**config.mk**
```make
export PLATFORM = asap7
export DESIGN_NAME = hs_rack_responder
export DESIGN_NICKNAME = d
export VERILOG_FILES = /design/src/rtl/hs_ctrl_pkg.sv /design/src/rtl/hs_rx_fifo.sv /design/src/rtl/hs_rack_responder.sv
export SDC_FILE = /design/constraint.sdc
export NUM_CORES = 1
export LEC_CHECK = 0
export ABC_AREA = 1
export ABC_CLOCK_PERIOD_IN_PS = 470
export BUFFER_PORTS_ARGS = -buffer_cell BUFx2_ASAP7_75t_R
export CORE_MARGIN = 2
export CORE_UTILIZATION = 42
export CORNER = TC
export DETAILED_ROUTE_END_ITERATION = 10
export PLACE_DENSITY = 0.64
export SLEW_MARGIN = 10
export SYNTH_ARGS = -nofsm -noshare
export SYNTH_HDL_FRONTEND = slang
export SYNTH_SLANG_ARGS = --single-unit
```
**constraint.sdc**
```tcl
# times in ps, capacitances in fF
create_clock -name clk -period 470 [get_ports clk]
set_clock_uncertainty 15 [all_clocks]
set_input_delay 94 -clock clk [delete_from_list [all_inputs] [get_ports clk]]
set_output_delay 94 -clock clk [all_outputs]
set_load 0.5 [all_outputs]
```
**src/rtl/hs_ctrl_pkg.sv**
```systemverilog
// Shared definitions for the bundled-data receive handshake:
// FSM encoding, default synchroniser depth and a clog2 helper.
`timescale 1ns/1ps
package hs_ctrl_pkg;

    typedef enum logic {
        HS_IDLE = 1'b0,
        HS_ACK  = 1'b1
    } hs_state_e;

    localparam int HS_SYNC_STAGES = 2;

    function automatic int clog2(input int value);
        int r;
        r = 0;
        for (int i = 0; i < 31; i++) begin
            if ((1 << r) < value) r++;
        end
        return r;
    endfunction

endpackage

```
**src/rtl/hs_rx_fifo.sv**
```systemverilog
// First-word-fall-through receive FIFO with wrap-bit pointers;
// push into a full FIFO and pop from an empty one are ignored.
`timescale 1ns/1ps
module hs_rx_fifo
    import hs_ctrl_pkg::*;
#(
    parameter int DATA_W = 8,
    parameter int DEPTH  = 4
) (
    input  logic                    clk,
    input  logic                    rst,
    input  logic                    push_i,
    input  logic [DATA_W-1:0]       wdata_i,
    input  logic                    pop_i,
    output logic [DATA_W-1:0]       rdata_o,
    output logic                    full_o,
    output logic                    empty_o,
    output logic [clog2(DEPTH):0]   count_o
);

    localparam int AW = clog2(DEPTH);
    localparam logic [AW:0] PTR_ONE = {{AW{1'b0}}, 1'b1};

    logic [AW:0]       wr_q, wr_d;
    logic [AW:0]       rd_q, rd_d;
    logic [DATA_W-1:0] mem_q [DEPTH];
    logic              do_push;
    logic              do_pop;

    assign full_o  = (wr_q[AW-1:0] == rd_q[AW-1:0])
                   && (wr_q[AW] != rd_q[AW]);
    assign empty_o = (wr_q == rd_q);
    assign count_o = wr_q - rd_q;
    assign rdata_o = mem_q[rd_q[AW-1:0]];

    assign do_push = push_i && !full_o;
    assign do_pop  = pop_i && !empty_o;

    always_comb begin
        wr_d = wr_q;
        rd_d = rd_q;
        if (do_push) wr_d = wr_q + PTR_ONE;
        if (do_pop)  rd_d = rd_q + PTR_ONE;
    end

    always_ff @(posedge clk or negedge rst) begin
        if (!rst) begin
            wr_q <= '0;
            rd_q <= '0;
        end else begin
            wr_q <= wr_d;
            rd_q <= rd_d;
        end
    end

    // Storage needs no reset: empty pointers hide stale words.
    always_ff @(posedge clk) begin
        if (do_push) mem_q[wr_q[AW-1:0]] <= wdata_i;
    end

endmodule

```
**src/rtl/hs_rack_responder.sv**
```systemverilog
// Receiver for a four-phase bundled-data channel: synchronises Rreq,
// stores Rdata in a FIFO and returns Rack, withholding it while full.
`timescale 1ns/1ps
module hs_rack_responder
    import hs_ctrl_pkg::*;
#(
    parameter int DATA_W      = 8,
    parameter int SYNC_STAGES = HS_SYNC_STAGES,
    parameter int DEPTH       = 4
) (
    input  logic                    clk,
    input  logic                    rst,
    input  logic                    Rreq,
    input  logic [DATA_W-1:0]       Rdata,
    output logic                    Rack,
    output logic                    out_valid,
    output logic [DATA_W-1:0]       out_data,
    input  logic                    out_ready,
    output logic [clog2(DEPTH):0]   count,
    output logic                    proto_err
);

    logic [SYNC_STAGES-1:0] sync_q;
    logic                   req_s;
    logic                   req_prev_q;
    hs_state_e              state_q, state_d;
    logic                   err_q, err_d;
    logic                   push;
    logic                   pop;
    logic                   full;
    logic                   empty;

    assign req_s     = sync_q[SYNC_STAGES-1];
    assign Rack      = (state_q == HS_ACK);
    assign proto_err = err_q;
    assign out_valid = !empty;
    assign pop       = out_valid && out_ready;

    always_ff @(posedge clk or negedge rst) begin
        if (!rst) begin
            sync_q     <= '0;
            req_prev_q <= 1'b0;
            state_q    <= HS_IDLE;
            err_q      <= 1'b0;
        end else begin
            sync_q     <= {sync_q[SYNC_STAGES-2:0], Rreq};
            req_prev_q <= req_s;
            state_q    <= state_d;
            err_q      <= err_d;
        end
    end

    // A request seen falling while still unacknowledged was withdrawn.
    always_comb begin
        state_d = state_q;
        err_d   = err_q;
        push    = 1'b0;
        unique case (state_q)
            HS_IDLE: begin
                if (req_s) begin
                    if (!full) begin
                        state_d = HS_ACK;
                        push    = 1'b1;
                    end
                end else if (req_prev_q) begin
                    err_d = 1'b1;
                end
            end
            HS_ACK: begin
                if (!req_s) state_d = HS_IDLE;
            end
            default: state_d = HS_IDLE;
        endcase
    end

    hs_rx_fifo #(
        .DATA_W (DATA_W),
        .DEPTH  (DEPTH)
    ) u_fifo (
        .clk     (clk),
        .rst     (rst),
        .push_i  (push),
        .wdata_i (Rdata),
        .pop_i   (pop),
        .rdata_o (out_data),
        .full_o  (full),
        .empty_o (empty),
        .count_o (count)
    );

endmodule

```
**asap7_excerpts/config.mk**
```make
# Some lines of asap7/config.mk
# A value set with ?= is a default, which the design's own settings replace.
export DONT_USE_CELLS          = *x1p*_ASAP7* *xp*_ASAP7*
export DONT_USE_CELLS          += SDF* ICG*
export IO_PLACER_H             ?= M4
export IO_PLACER_V             ?= M5
export MIN_ROUTING_LAYER       ?= M2
export MIN_CLK_ROUTING_LAYER   ?= M4
export MAX_ROUTING_LAYER       ?= M7
```
**asap7_excerpts/tech.lef**
```lef
# Some lines of asap7/lef/asap7_tech_1x_201209.lef
LAYER M1
  TYPE ROUTING ;
  DIRECTION VERTICAL ;
  PITCH 0.036 ;
  WIDTH 0.018 ;
END M1
LAYER M2
  TYPE ROUTING ;
  DIRECTION HORIZONTAL ;
  WIDTH 0.018 ;
  PITCH 0.045 0.036 ;
END M2
LAYER M3
  TYPE ROUTING ;
  DIRECTION VERTICAL ;
  PITCH 0.036 ;
  WIDTH 0.018 ;
END M3
LAYER M4
  TYPE ROUTING ;
  DIRECTION HORIZONTAL ;
  PITCH 0.048 ;
  WIDTH 0.024 ;
END M4
LAYER M5
  TYPE ROUTING ;
  DIRECTION VERTICAL ;
  PITCH 0.048 ;
  WIDTH 0.024 ;
END M5
LAYER M6
  TYPE ROUTING ;
  DIRECTION HORIZONTAL ;
  PITCH 0.064 ;
  WIDTH 0.032 ;
END M6
LAYER M7
  TYPE ROUTING ;
  DIRECTION VERTICAL ;
  PITCH 0.064 ;
  WIDTH 0.032 ;
  TYPE ROUTING ;
  DIRECTION VERTICAL ;
END M7
# Some lines of asap7/lef/asap7sc7p5t_28_R_1x_220121a.lef
SITE asap7sc7p5t
  CLASS CORE ;
  SIZE 0.054 BY 0.270 ;
END asap7sc7p5t
```
**asap7_excerpts/setRC.tcl**
```tcl
# Some lines of asap7/setRC.tcl
# Resistance in kohm and capacitance in fF, per um of wire. Final timing uses extracted values instead.
set_layer_rc -layer M2 -resistance 4.62311E-02 -capacitance 1.84542E-01
set_layer_rc -layer M3 -resistance 3.63251E-02 -capacitance 1.53955E-01
set_layer_rc -layer M4 -resistance 2.03083E-02 -capacitance 1.89434E-01
set_layer_rc -layer M5 -resistance 1.93005E-02 -capacitance 1.71593E-01
set_layer_rc -layer M6 -resistance 1.18619E-02 -capacitance 1.76146E-01
set_layer_rc -layer M7 -resistance 1.25311E-02 -capacitance 1.47030E-01
set_wire_rc -signal -resistance 3.23151E-02 -capacitance 1.73323E-01
set_wire_rc -clock -resistance 5.13971E-02 -capacitance 1.44549E-01
```
**asap7_excerpts/cells.lib**
```liberty
/* Excerpt of the cell library that the flow read, with its values unchanged. Cells: for some kinds
   of gate, the type with the most instances after synthesis of the first run. Some cells of the
   worst setup path after synthesis of the first run are included. Delay tables are given for some
   arcs of that path, cut to the rows and columns near its slews and loads. Of an arc's conditions,
   only those that set its delay on the path are kept. Units and nominal conditions, the same in
   each file, are given once. Other cells, attributes and tables are omitted. */
/* asap7/lib/NLDM/asap7sc7p5t_AO_RVT_TT_nldm_211120.lib.gz */
library (asap7sc7p5t_AO_RVT_TT_nldm_211120) {
  delay_model : table_lookup;
  capacitive_load_unit (1,ff);
  leakage_power_unit : "1pW";
  time_unit : "1ps";
  voltage_unit : "1V";
  input_threshold_pct_fall : 50;
  input_threshold_pct_rise : 50;
  nom_temperature : 25;
  nom_voltage : 0.7;
  output_threshold_pct_fall : 50;
  output_threshold_pct_rise : 50;
  slew_lower_threshold_pct_fall : 10;
  slew_lower_threshold_pct_rise : 10;
  slew_upper_threshold_pct_fall : 90;
  slew_upper_threshold_pct_rise : 90;
  operating_conditions (PVT_0P7V_25C) {
    process : 1;
    temperature : 25;
    voltage : 0.7;
  }
  lu_table_template (delay_template_7x7_x1) {
    variable_1 : input_net_transition;
    variable_2 : total_output_net_capacitance;
  }
  cell (AO22x1_ASAP7_75t_R) {
    area : 0.13122;
    pin (Y) {
      direction : output;
      function : "(A1 * A2) + (B1 * B2)";
      timing () {
        related_pin : "B1";
        timing_sense : positive_unate;
        timing_type : combinational;
        when : "(!A1 * A2 * B2)";
        cell_fall (delay_template_7x7_x1) {
          index_1 ("20, 40, 80");
          index_2 ("0.72, 1.44, 2.88");
          values ( \
            "29.4518, 32.7635, 38.3066", \
            "35.6188, 38.9376, 44.5293", \
            "45.0064, 48.4855, 54.3224" \
          );
        }
      }
    }
    pin (A1) {
      direction : input;
      capacitance : 0.373286;
    }
    pin (A2) {
      direction : input;
      capacitance : 0.408576;
    }
    pin (B1) {
      direction : input;
      capacitance : 0.396932;
    }
    pin (B2) {
      direction : input;
      capacitance : 0.423442;
    }
  }
}
/* asap7/lib/NLDM/asap7sc7p5t_INVBUF_RVT_TT_nldm_220122.lib.gz */
library (asap7sc7p5t_INVBUF_RVT_TT_nldm_211120) {
  lu_table_template (delay_template_7x7_x1) {
    variable_1 : input_net_transition;
    variable_2 : total_output_net_capacitance;
  }
  cell (BUFx3_ASAP7_75t_R) {
    area : 0.08748;
    pin (Y) {
      direction : output;
      function : "A";
      timing () {
        related_pin : "A";
        timing_sense : positive_unate;
        timing_type : combinational;
        cell_fall (delay_template_7x7_x1) {
          index_1 ("10, 20, 40, 80");
          index_2 ("2.88, 5.76, 11.52");
          values ( \
            "20.5664, 24.3236, 30.9962", \
            "24.2364, 27.9728, 34.4761", \
            "30.5576, 34.4179, 41.1153", \
            "39.3076, 43.3931, 50.3196" \
          );
        }
      }
    }
    pin (A) {
      direction : input;
      capacitance : 0.62959;
    }
  }
  cell (INVx1_ASAP7_75t_R) {
    area : 0.04374;
    leakage_power () {
      value : 51.1588;
    }
    pin (Y) {
      direction : output;
      function : "!A";
      timing () {
        related_pin : "A";
        timing_sense : negative_unate;
        timing_type : combinational;
        cell_rise (delay_template_7x7_x1) {
          index_1 ("10, 20, 40");
          index_2 ("1.44, 2.88, 5.76, 11.52");
          values ( \
            "11.6159, 17.3129, 28.738, 51.4415", \
            "15.2686, 21.1646, 32.4575, 55.0418", \
            "20.6986, 28.2361, 39.9619, 62.513" \
          );
        }
      }
    }
    pin (A) {
      direction : input;
      capacitance : 0.619928;
    }
  }
}
/* asap7/lib/NLDM/asap7sc7p5t_OA_RVT_TT_nldm_211120.lib.gz */
library (asap7sc7p5t_OA_RVT_TT_nldm_211120) {
  cell (OAI21x1_ASAP7_75t_R) {
    area : 0.11664;
    leakage_power () {
      value : 140.085;
    }
    pin (Y) {
      direction : output;
      function : "(!A1 * !A2) + (!B)";
    }
    pin (A1) {
      direction : input;
      capacitance : 1.1124;
    }
    pin (A2) {
      direction : input;
      capacitance : 0.952497;
    }
    pin (B) {
      direction : input;
      capacitance : 1.25069;
    }
  }
}
/* asap7/lib/NLDM/asap7sc7p5t_SEQ_RVT_TT_nldm_220123.lib */
library (asap7sc7p5t_SEQ_RVT_TT_nldm_220123) {
  lu_table_template (delay_template_7x7) {
    variable_1 : input_net_transition;
    variable_2 : total_output_net_capacitance;
  }
  cell (DFFASRHQNx1_ASAP7_75t_R) {
    area : 0.37908;
    pin (QN) {
      direction : output;
      function : "IQN";
      timing () {
        related_pin : "CLK";
        timing_sense : non_unate;
        timing_type : rising_edge;
        cell_fall (delay_template_7x7) {
          index_1 ("5, 10, 20");
          index_2 ("0.72, 1.44, 2.88, 5.76");
          values ( \
            "52.3163, 58.133, 67.2161, 80.6453", \
            "54.0278, 59.8579, 68.9454, 82.3745", \
            "57.3852, 63.2169, 72.3062, 85.7377" \
          );
        }
      }
    }
    pin (CLK) {
      direction : input;
      capacitance : 0.462899;
    }
    pin (D) {
      direction : input;
      capacitance : 0.561679;
    }
    pin (RESETN) {
      direction : input;
      capacitance : 0.73979;
    }
    pin (SETN) {
      direction : input;
      capacitance : 1.07945;
    }
    ff (IQN,IQNN) {
      clear : "!SETN";
      clocked_on : "CLK";
      next_state : "!D";
      preset : "!RESETN";
    }
  }
  cell (DFFHQNx1_ASAP7_75t_R) {
    area : 0.2916;
    leakage_power () {
      value : 229.737;
    }
    pin (QN) {
      direction : output;
      function : "IQN";
    }
    pin (CLK) {
      direction : input;
      capacitance : 0.474736;
    }
    pin (D) {
      direction : input;
      capacitance : 0.558822;
    }
    ff (IQN,IQNN) {
      clocked_on : "CLK";
      next_state : "!D";
    }
  }
}
/* asap7/lib/NLDM/asap7sc7p5t_SIMPLE_RVT_TT_nldm_211120.lib.gz */
library (asap7sc7p5t_SIMPLE_RVT_TT_nldm_211120) {
  cell (NAND3x1_ASAP7_75t_R) {
    area : 0.16038;
    leakage_power () {
      value : 116.986;
    }
    pin (Y) {
      direction : output;
      function : "(!A) + (!B) + (!C)";
    }
    pin (A) {
      direction : input;
      capacitance : 1.29358;
    }
    pin (B) {
      direction : input;
      capacitance : 1.26033;
    }
    pin (C) {
      direction : input;
      capacitance : 1.208;
    }
  }
}
```
### Use of the excerpt's cells after synthesis of the first run

Instances and area:

| cell type | count | area (µm²) |
|---|---|---|
| INVx1 | 46 | 2.012 |
| OAI21x1 | 35 | 4.082 |
| DFFHQNx1 | 32 | 9.331 |
| NAND3x1 | 32 | 5.132 |
| DFFASRHQNx1 | 11 | 4.170 |
| AO22x1 | 8 | 1.050 |
| BUFx3 | 3 | 0.262 |
| other types (18) | 111 | 12.685 |
| total | 278 | 38.724 |

### Worst setup path after synthesis of the first run, arc by arc

No wires, ideal clock.

| launch | value |
|---|---|
| kind | flip-flop to output port |
| launch clock arrival | 0.0 ps |

Arcs:

| cell type | arc | edge in and out | input slew (ps) | output load (fF) | arc delay (ps) | arrival at the output (ps) |
|---|---|---|---|---|---|---|
| DFFASRHQNx1 | CLK -> QN | rise -> fall | 0.0 | 1.59 | 57.4 | 57.4 |
| BUFx3 | A -> Y | fall -> fall | 28.9 | 9.08 | 34.6 | 92.0 |
| INVx1 | A -> Y | fall -> rise | 25.0 | 4.08 | 27.7 | 119.7 |
| NOR2x1 | B -> Y | rise -> fall | 40.0 | 3.13 | 27.1 | 146.8 |
| AO22x1 | B1 -> Y | fall -> fall | 30.1 | 0.57 | 31.9 | 178.7 |
| AO21x1 | B -> Y | fall -> fall | 10.9 | 0.50 | 21.4 | 200.0 |

| end of the path | value |
|---|---|
| arrival | 200.0 ps |
| required time | 361.0 ps |
| path slack | 161.0 ps |

==> results of run 1 <==
## state kept, by name, indices dropped and copies added (netlist names)
register and cells:
Rack 1, proto_err 1, req_prev_q 1, sync_q 2, u_fifo.mem_q 32, u_fifo.rd_q 3
u_fifo.wr_q 3
## area by class of cell
class / count / area (µm²) / area share [%]
Sequential cell: 43 / 13.5 / 32.5
Clock buffer: 6 / 0.481 / 1.16
Tap cell: 68 / 1.98 / 4.77
Inverter: 47 / 2.07 / 4.98
Clock inverter: 1 / 0.0729 / 0.175
Tie cell: 11 / 0.481 / 1.16
Timing Repair Buffer: 28 / 2.20 / 5.30
Multi-Input combinational cell: 166 / 20.8 / 50.0
## layer usage
| metal | global-route usage [%] | routed length (µm) | vias to the layer above |
|---|---|---|---|
| M1 | - | - | 904 |
| M2 | 9.77 | 255 | 1237 |
| M3 | 9.81 | 343 | 65 |
| M4 | 1.20 | 29 | 23 |
| M5 | 1.67 | 27 | 0 |
| M6 | 0 | 0 | 0 |
| M7 | 0 | 0 | - |
## worst reg2reg max path, stage by stage, from the launching register on
cell	delay, ps
DFFASRHQNx1	120
XNOR2x2	50
AO31x2	66
BUFx6f	48
OAI21x1	22
NAND2x2	17
## report_power, final
| group | switching [mW] | leakage [nW] | internal (mW) |
|---|---|---|---|
| Combinational | 0.238 | 16.9 | 0.173 |
| Clock | 0.0356 | 0.554 | 0.0157 |
| Sequential | 0.0349 | 9.33 | 0.195 |
| Total | 0.308 | 26.8 | 0.384 |
## through the flow
step / worst slack, ps / hold slack (ps)
floorplan: 161 / 31.6
detailed placement: 100 / 32.0
global placement: 105 / 31.7
CTS: 31.7 / 14.2
finish: 34.3 / 15.7
global route: 12.6 / 10.5
## kinds of logic after synthesis
kind of cell | count (synthesis) | synth area share [%]
adder cells (fa/ha/maj) | 1 | 0.527
buffers and inverters | 68 | 11.4
flip-flops | 43 | 34.9
other | 1 | 0.113
AND/OR/NAND/NOR | 91 | 30.3
AO/OA/AOI/OAI | 64 | 18.6
XOR/XNOR | 10 | 4.14
## Yosys cell counts
library cell | instances | area, µm²
NAND2x2 | 21 | 3.06
NAND3x1 | 32 | 5.13
AOI21x1 | 3 | 0.350
NAND2x1 | 18 | 1.57
DFFASRHQNx1 | 11 | 4.17
XOR2x2 | 6 | 0.962
FAx1 | 1 | 0.204
AO31x2 | 1 | 0.233
BUFx10 | 1 | 0.204
NOR2x1 | 13 | 1.14
AO21x1 | 17 | 1.49
NOR2x2 | 4 | 0.583
OAI21x1 | 35 | 4.08
DFFHQNx1 | 32 | 9.33
AND3x1 | 1 | 0.0875
AND2x2 | 2 | 0.175
TIEHIx1 | 1 | 0.0437
BUFx12f | 3 | 0.787
INVx2 | 1 | 0.0583
INVx1 | 46 | 2.01
AO22x1 | 8 | 1.05
BUFx6f | 1 | 0.146
BUFx2 | 13 | 0.948
BUFx3 | 3 | 0.262
XNOR2x2 | 4 | 0.642
## final timing paths
check,cells past startpoint,start,endpoint,slack [ps]
setup / recovery,4,u_fifo.rd_q[1],out_data[2],34
hold / removal,1,Rreq,sync_q[0],16
setup reg to reg,5,u_fifo.rd_q[1],u_fifo.mem_q[2][4],121
hold reg to reg,1,sync_q[0],sync_q[1],29
max in group asynchronous,1,rst,u_fifo.rd_q[1],404
min in group asynchronous,1,rst,sync_q[1],16
==> out/metrics.csv, run 1 <==
stage,metric,value,unit
final_layout,"Cell Count, Final, Fillers Out",370,
run,Max-Cap Viols,0,
route,TritonRoute pass-1 iters,3,
cts,CTS Sinks,43,
floorplan,io pins,26,
timing,Tcrit/Tclk final,92.7,%
floorplan,die width,13.6,µm
cts,root buffer cell,BUFx2,
route,Final ANT Viol Nets,0,
logic_synthesis,Syn Area/Cell,0.139,µm²
global_route,final global-route overflow total,0,
cts,setup bufs post-CTS,0,
pwr,Power Density,16700,mW/mm²
setup_path,CP required,361,ps
global_route,total track usage,4.64,%
final_layout,Layout Area Growth over Synthesis,7.31,%
logic_synthesis,"flops & latches, synth",43,
place,DP Area,41.0,µm²
pwr,P_leak,26.8,nW
cts,"Clk Latency, worst-skew pair",56,ps
place,post-DP HPWL,470,µm
cts,total CTS buffers,5,
cts,Worst-path clk slew,41,ps
logic_synthesis,sequential-to-total area share from yosys stat,34.9,%
floorplan,Row Count,34,
setup_path,crit-path cells,"NOR2x1, AO22x1, AO21x1, BUFx2",
setup_path,Critical Path Fanout Max,14,
route,WL final,656,µm
timing,FMAX,2300,MHz
floorplan,starting density of the core,44.4,%
timing,Slew Limit Fails,0,
cts,hold_buf cts,0,
logic_synthesis,Synth Cell Area,38.7,µm²
setup_path,critical path class,flip-flop to output pin,
final_layout,nets,315,
floorplan,die area,185,µm²
timing,RSZ-0062 raised after global routing,false,
cts,clock tree buffer depth,2,
worst_hold_path,Worst Hold Class,input pin to flip-flop,
final_layout,"commonest non-fill, non-tap cell in the layout",INVx1,
route,vias per cell,6.02,
place,routability congestion estimate,0.542,
timing,fin crit period,436,ps
timing,worst-margin pin slew,134,ps
cts,H-tree lvl count,2,
setup_path,Worst Setup Start Kind,flip-flop,
final_layout,fill cell count,493,
cts,TritonCTS clock tree,built,
logic_synthesis,Post-Syn Instances,278,
pwr,total power,0.693,mW
place,Placed Instances,363,
final_layout,share of cells above drive strength 1,24.5,%
global_route,largest net degree at the start of global routing,37,
setup_path,Crit path max-delay family,flip-flops,
setup_path,Worst EP arrival,327,ps
floorplan,Core Area,87.2,µm²
floorplan,Die H,13.6,µm
setup_path,CP max stage delay,120,ps
route,initial drt markers,38,
final_layout,most frequent cells in the layout,"46 x INVx1, 35 x OAI21x1, 32 x NAND3x1, 32 x DFFHQNx1, 30 x BUFx2",
timing,Setup TNS,0,ps
logic_synthesis,Yosys warning count,1,
setup_path,CP Capture Type,output pin,
timing,Final Hold Vio Count,0,
final_layout,Final Util,47.6,%
setup_path,worst path bufs/invs,1,
route,drt drc,0,
timing,normalized max-slew margin,58.0,%
final_layout,diodes inserted,0,
cts,# resized after CTS,0,
pwr,Worst VDD drop,3020,µV
final_layout,finished layout cell area,41.6,µm²
setup_path,"Slowest-stage cell, CP",DFFASRHQNx1,
global_route,vias in the first global route,2180,
status,outcome,"finished, final reports clean",
global_route,first-pass GRT wire length,1.08,mm
route,Via Count,2229,
route,Routed WL per cell,1.77,µm
logic_synthesis,post-synthesis cell type count,25,
timing,# setup viols final,0,
place,Port Buf Inserts,25,
Note: power is estimated with default switching activity, not from simulation.
==> inputs of run 2 (changes only) <==
Settings changed: BUFFER_PORTS_ARGS -buffer_cell BUFx2_ASAP7_75t_R to -buffer_cell BUFx3_ASAP7_75t_R.
==> run 2 against run 1 <==
  * Combinational power is 4.9% higher
  * First-iteration DRC count rose by 21%
  * Design area up 2.3%
  * Critical path type unchanged
==> out/metrics.csv, run 2 (synthesis results as in run 1) <==
stage,metric,value,unit
timing,# setup viols final,0,
setup_path,Worst Reg2Reg Path Length in Cells,5,
timing,FMAX,2430,MHz
final_layout,nets,315,
timing,normalized max-slew margin,43.3,%
final_layout,Sequential Area,13.5,µm²
final_layout,most frequent cells in the layout,"46 x INVx1, 35 x OAI21x1, 32 x NAND3x1, 32 x DFFHQNx1, 27 x BUFx3",
cts,H-tree lvl count,2,
cts,Worst-path clk slew,43,ps
pwr,Comb power frac,58.8,%
pwr,sequential share of power,30.9,%
route,drt drc,0,
cts,setup bufs post-CTS,0,
global_route,vias in the first global route,2207,
route,Final ANT Viol Nets,0,
cts,total CTS buffers,5,
setup_path,CP required,361,ps
route,M2 wire length,268,µm
pwr,Pint,0.415,mW
final_layout,fill cell count,456,
final_layout,Final Util,48.7,%
cts,hold_buf cts,0,
setup_path,Worst Setup Start Kind,flip-flop,
route,WL final,678,µm
floorplan,starting density of the core,44.4,%
place,Placed Instances,363,
setup_path,crit-path cells,"BUFx3, NOR2x1, AO22x1, AO21x1, BUFx3",
timing,Worst Hold Slack,8.43,ps
setup_path,Critical Path Start,u_fifo.rd_q[0],
timing,fin crit period,411,ps
floorplan,die area,185,µm²
final_layout,finished layout cell area,42.5,µm²
setup_path,critical path class,flip-flop to output pin,
route,M3 wire length,342,µm
setup_path,FF-to-FF Start,u_fifo.rd_q[1],
cts,TritonCTS clock tree,built,
place,post-DP HPWL,473,µm
floorplan,Core Area,87.2,µm²
route,WL M4,35,µm
route,TritonRoute pass-1 iters,2,
route,vias per cell,6.18,
setup_path,FF-to-FF setup slack,116,ps
floorplan,die width,13.6,µm
final_layout,Layout Area Growth over Synthesis,9.75,%
setup_path,Critical Path Fanout Max,19,
cts,root buffer cell,BUFx2,
cts,CTS Sinks,43,
pwr,Worst VDD drop,3500,µV
final_layout,multi-input gate area in the final layout,20.8,µm²
setup_path,RR Endpoint,u_fifo.mem_q[3][7],
pwr,sw power,0.318,mW
final_layout,max reg flops,32,
route,initial drt markers,46,
floorplan,Die H,13.6,µm
global_route,total track usage,4.67,%
final_layout,"commonest non-fill, non-tap cell in the layout",INVx1,
setup_path,CP Capture Type,output pin,
pwr,Switching Fraction,43.3,%
timing,RSZ-0062 raised after global routing,false,
timing,worst-margin pin slew,181,ps
global_route,largest net degree at the start of global routing,37,
cts,# resized after CTS,0,
timing,Final Hold Vio Count,0,
setup_path,"Slowest-stage cell, CP",DFFASRHQNx1,
cts,"Clk Latency, worst-skew pair",57,ps
setup_path,Worst EP arrival,302,ps
place,Port Buf Inserts,25,
worst_hold_path,Worst Hold Class,input pin to async pin,
global_route,final global-route overflow total,0,
run,Max-Cap Viols,0,
status,outcome,"finished, final reports clean",
global_route,first-pass GRT wire length,1.10,mm
cts,clock tree buffer depth,2,
route,Via Count,2293,
setup_path,CP max stage delay,67,ps
floorplan,io pins,26,
pwr,Power Density,17200,mW/mm²
place,routability congestion estimate,0.539,
pwr,Clock power frac,10.2,%
pwr,P_leak,28.3,nW
setup_path,Critical Path End,out_data[2],
setup_path,CP most frequent cell,BUFx3,
route,Routed WL per cell,1.83,µm
final_layout,diodes inserted,0,
timing,Setup TNS,0,ps
final_layout,share of cells above drive strength 1,24.8,%
floorplan,Row Count,34,
place,DP Area,41.3,µm²
timing,Tcrit/Tclk final,87.5,%
timing,Slew Limit Fails,0,
final_layout,"Cell Count, Final, Fillers Out",371,
route,top sig layer,M5,
run 2: layout make-up:
class	count	area share [%]
repair buffers	28	5.90
clock buffers	6	1.89
multi-input cells	166	48.9
flip-flops and latches	43	31.8
tie cells	11	1.13
clock inverters	2	0.926
well taps	68	4.67
inverters	47	4.87
run 2: worst min path at each step:
stage | start | slack (ps) | endpoint | cells after the start
floorplan | sync_q[0] | 32 | sync_q[1] | 1
global placement | sync_q[0] | 32 | sync_q[1] | 1
detailed placement | sync_q[0] | 32 | sync_q[1] | 1
CTS | rst | 8 | sync_q[0] | 1
global route | rst | 5 | Rack | 1
finish | rst | 8 | req_prev_q | 1
run 2: layer usage:
metal / track usage, % / vias up
M7: 0 / -
M6: 0 / 0
M5: 1.96 / 0
M4: 1.00 / 25
M3: 9.53 / 70
M2: 10.2 / 1293
M1: - / 905
run 2: worst max-delay path, delay by kind of cell, from the launching register on:
kind / cells / cell delay (ps)
flip-flops: 1 / 67
buffers and inverters: 2 / 64
AO/OA/AOI/OAI: 2 / 62
AND/OR/NAND/NOR: 1 / 48
run 2: through the flow:
| step | setup WS [ps] | power [mW] |
|---|---|---|
| after floorplan | 161 | 0.596 |
| after global placement | 121 | 0.666 |
| after detailed placement | 117 | 0.669 |
| after CTS | 59.5 | 0.740 |
| after global routing | 47.3 | 0.765 |
| final | 58.7 | 0.733 |
run 2: power groups by stage:
stage | Clock [mW] | Sequential, mW | Combinational, mW
after global placement | 0 | 0.232 | 0.434
final | 0.0750 | 0.227 | 0.431
after CTS | 0.0758 | 0.227 | 0.437
after global routing | 0.0792 | 0.230 | 0.455
after detailed placement | 0 | 0.233 | 0.436
after floorplan | 0 | 0.223 | 0.373
==> inputs of run 3 (changes only) <==
Settings changed: CORE_ASPECT_RATIO set to 1.1.
==> run 3 against run 2 <==
  * Core utilization shrank 1.1 points
  * Fmax shrank 4.9%
  * Clock power fell by 26%
  * Critical path depth fell by 1
  * First-iteration DRC count fell by 33%
  * Die area hardly changed
  * Sequential share of layout area increased by 0.37 points
  * Worst setup slack worse by 21 ps
  * Routed wire length fell by 3.1%
  * Via count shrank 2.8%
  * Register-to-register slack got worse by 9 ps
  * Critical path type unchanged
  * Largest power group unchanged
  * Highest routed layer unchanged
==> out/metrics.csv, run 3 (synthesis results as in run 1) <==
stage,metric,value,unit
status,outcome,"finished, final reports clean",
route,WL final,657,µm
cts,Worst-path clk slew,40,ps
cts,hold_buf cts,0,
final_layout,nets,314,
setup_path,critical path class,flip-flop to output pin,
final_layout,Final Util,47.6,%
route,drt drc,0,
place,Port Buf Inserts,25,
cts,total CTS buffers,5,
cts,CTS Sinks,43,
floorplan,io pins,26,
setup_path,Critical Path Fanout Max,14,
final_layout,"commonest non-fill, non-tap cell in the layout",INVx1,
timing,Slew Limit Fails,0,
timing,RSZ-0062 raised after global routing,false,
place,routability congestion estimate,0.534,
setup_path,RR Endpoint,u_fifo.wr_q[1],
pwr,Power Density,16900,mW/mm²
pwr,Comb power frac,59.7,%
setup_path,FF-to-FF Start,u_fifo.rd_q[1],
pwr,Worst VDD drop,3430,µV
global_route,total track usage,4.46,%
floorplan,Die H,14.1,µm
setup_path,CP Capture Type,output pin,
pwr,P_leak,27.6,nW
floorplan,die area,185,µm²
worst_hold_path,Worst Hold Class,input pin to async pin,
cts,# resized after CTS,0,
pwr,Clock power frac,7.8,%
global_route,first-pass GRT wire length,1.07,mm
timing,normalized max-slew margin,39.1,%
final_layout,max reg flops,32,
cts,TritonCTS clock tree,built,
global_route,largest net degree at the start of global routing,37,
cts,root buffer cell,BUFx2,
final_layout,diodes inserted,0,
timing,FMAX,2310,MHz
final_layout,share of cells above drive strength 1,24.5,%
route,Via Count,2228,
cts,H-tree lvl count,2,
setup_path,Worst EP arrival,323,ps
timing,fin crit period,432,ps
cts,clock tree buffer depth,2,
route,TritonRoute pass-1 iters,4,
pwr,sequential share of power,32.5,%
setup_path,CP required,361,ps
route,Routed WL per cell,1.76,µm
timing,# setup viols final,0,
floorplan,die width,13.2,µm
pwr,Pint,0.400,mW
global_route,final global-route overflow total,0,
floorplan,Row Count,36,
cts,setup bufs post-CTS,0,
setup_path,Worst Setup Start Kind,flip-flop,
timing,Setup TNS,0,ps
floorplan,Core Area,88.2,µm²
timing,Final Hold Vio Count,0,
timing,Tcrit/Tclk final,92.0,%
pwr,sw power,0.309,mW
final_layout,most frequent cells in the layout,"46 x INVx1, 35 x OAI21x1, 32 x NAND3x1, 32 x DFFHQNx1, 26 x BUFx3",
place,post-DP HPWL,482,µm
pwr,Switching Fraction,43.6,%
route,vias per cell,5.96,
setup_path,FF-to-FF setup slack,107,ps
cts,"Clk Latency, worst-skew pair",56,ps
run,Max-Cap Viols,0,
floorplan,starting density of the core,43.9,%
route,initial drt markers,31,
setup_path,Worst Reg2Reg Path Length in Cells,4,
global_route,vias in the first global route,2145,
route,Final ANT Viol Nets,0,
final_layout,Layout Area Growth over Synthesis,8.47,%
timing,worst-margin pin slew,195,ps
## run 3: cell types whose count changed in the layout (fill, tap and decap cells not counted)
cell          delta
BUFx4f           +2
CKINVDCx5p33     -1
BUFx24           -1
INVx3            -1
BUFx3            -1
BUFx2            +1
## run 3: metal layers
layer	global-route usage [%]	routed length [µm]	vias to the layer above
M7	0	0	-
M6	0	0	0
M5	1.32	24	0
M4	1.24	28	26
M3	9.98	353	82
M2	8.91	251	1217
M1	-	-	903
## run 3: worst max-delay path, cell delays in order, from the launching register on
cell,delay (ps)
DFFASRHQNx1,121
NOR2x1,64
AO22x1,40
AO21x1,23
BUFx3,18
## run 3: cell type report
| cell class | count | area [µm²] |
|---|---|---|
| Clock buffer | 8 | 0.671 |
| Fill cell | 461 | 46.2 |
| Inverter | 47 | 2.07 |
| Multi-Input combinational cell | 166 | 20.8 |
| Sequential cell | 43 | 13.5 |
| Tap cell | 72 | 2.10 |
| Tie cell | 11 | 0.481 |
| Timing Repair Buffer | 27 | 2.42 |
## run 3: how the worst max path moves through the flow
stage                        start          end
CTS                 u_fifo.rd_q[1]  out_data[1]
detailed placement  u_fifo.rd_q[1]  out_data[1]
floorplan           u_fifo.rd_q[0]  out_data[0]
finish              u_fifo.rd_q[1]  out_data[1]
global placement    u_fifo.rd_q[1]  out_data[1]
global route        u_fifo.rd_q[1]  out_data[1]
## run 3: stage by stage
stage	setup WS, ps	cells	instance area (µm²)	hold slack [ps]	power, mW
floorplan	161	288	39.2	31.6	0.596
global route	24.6	374	42.0	8.17	0.741
finish	37.6	374	42.0	11.1	0.710
detailed placement	101	366	41.3	32.8	0.666
global placement	111	366	41.3	32.4	0.662
CTS	36.2	374	42.0	10.6	0.718
## run 3: power groups by stage
stage	Combinational (mW)	Clock (mW)	Sequential, mW
after floorplan	0.373	0	0.223
after global placement	0.427	0	0.235
after detailed placement	0.429	0	0.237
after CTS	0.430	0.0565	0.231
after global routing	0.448	0.0588	0.234
final	0.424	0.0555	0.231
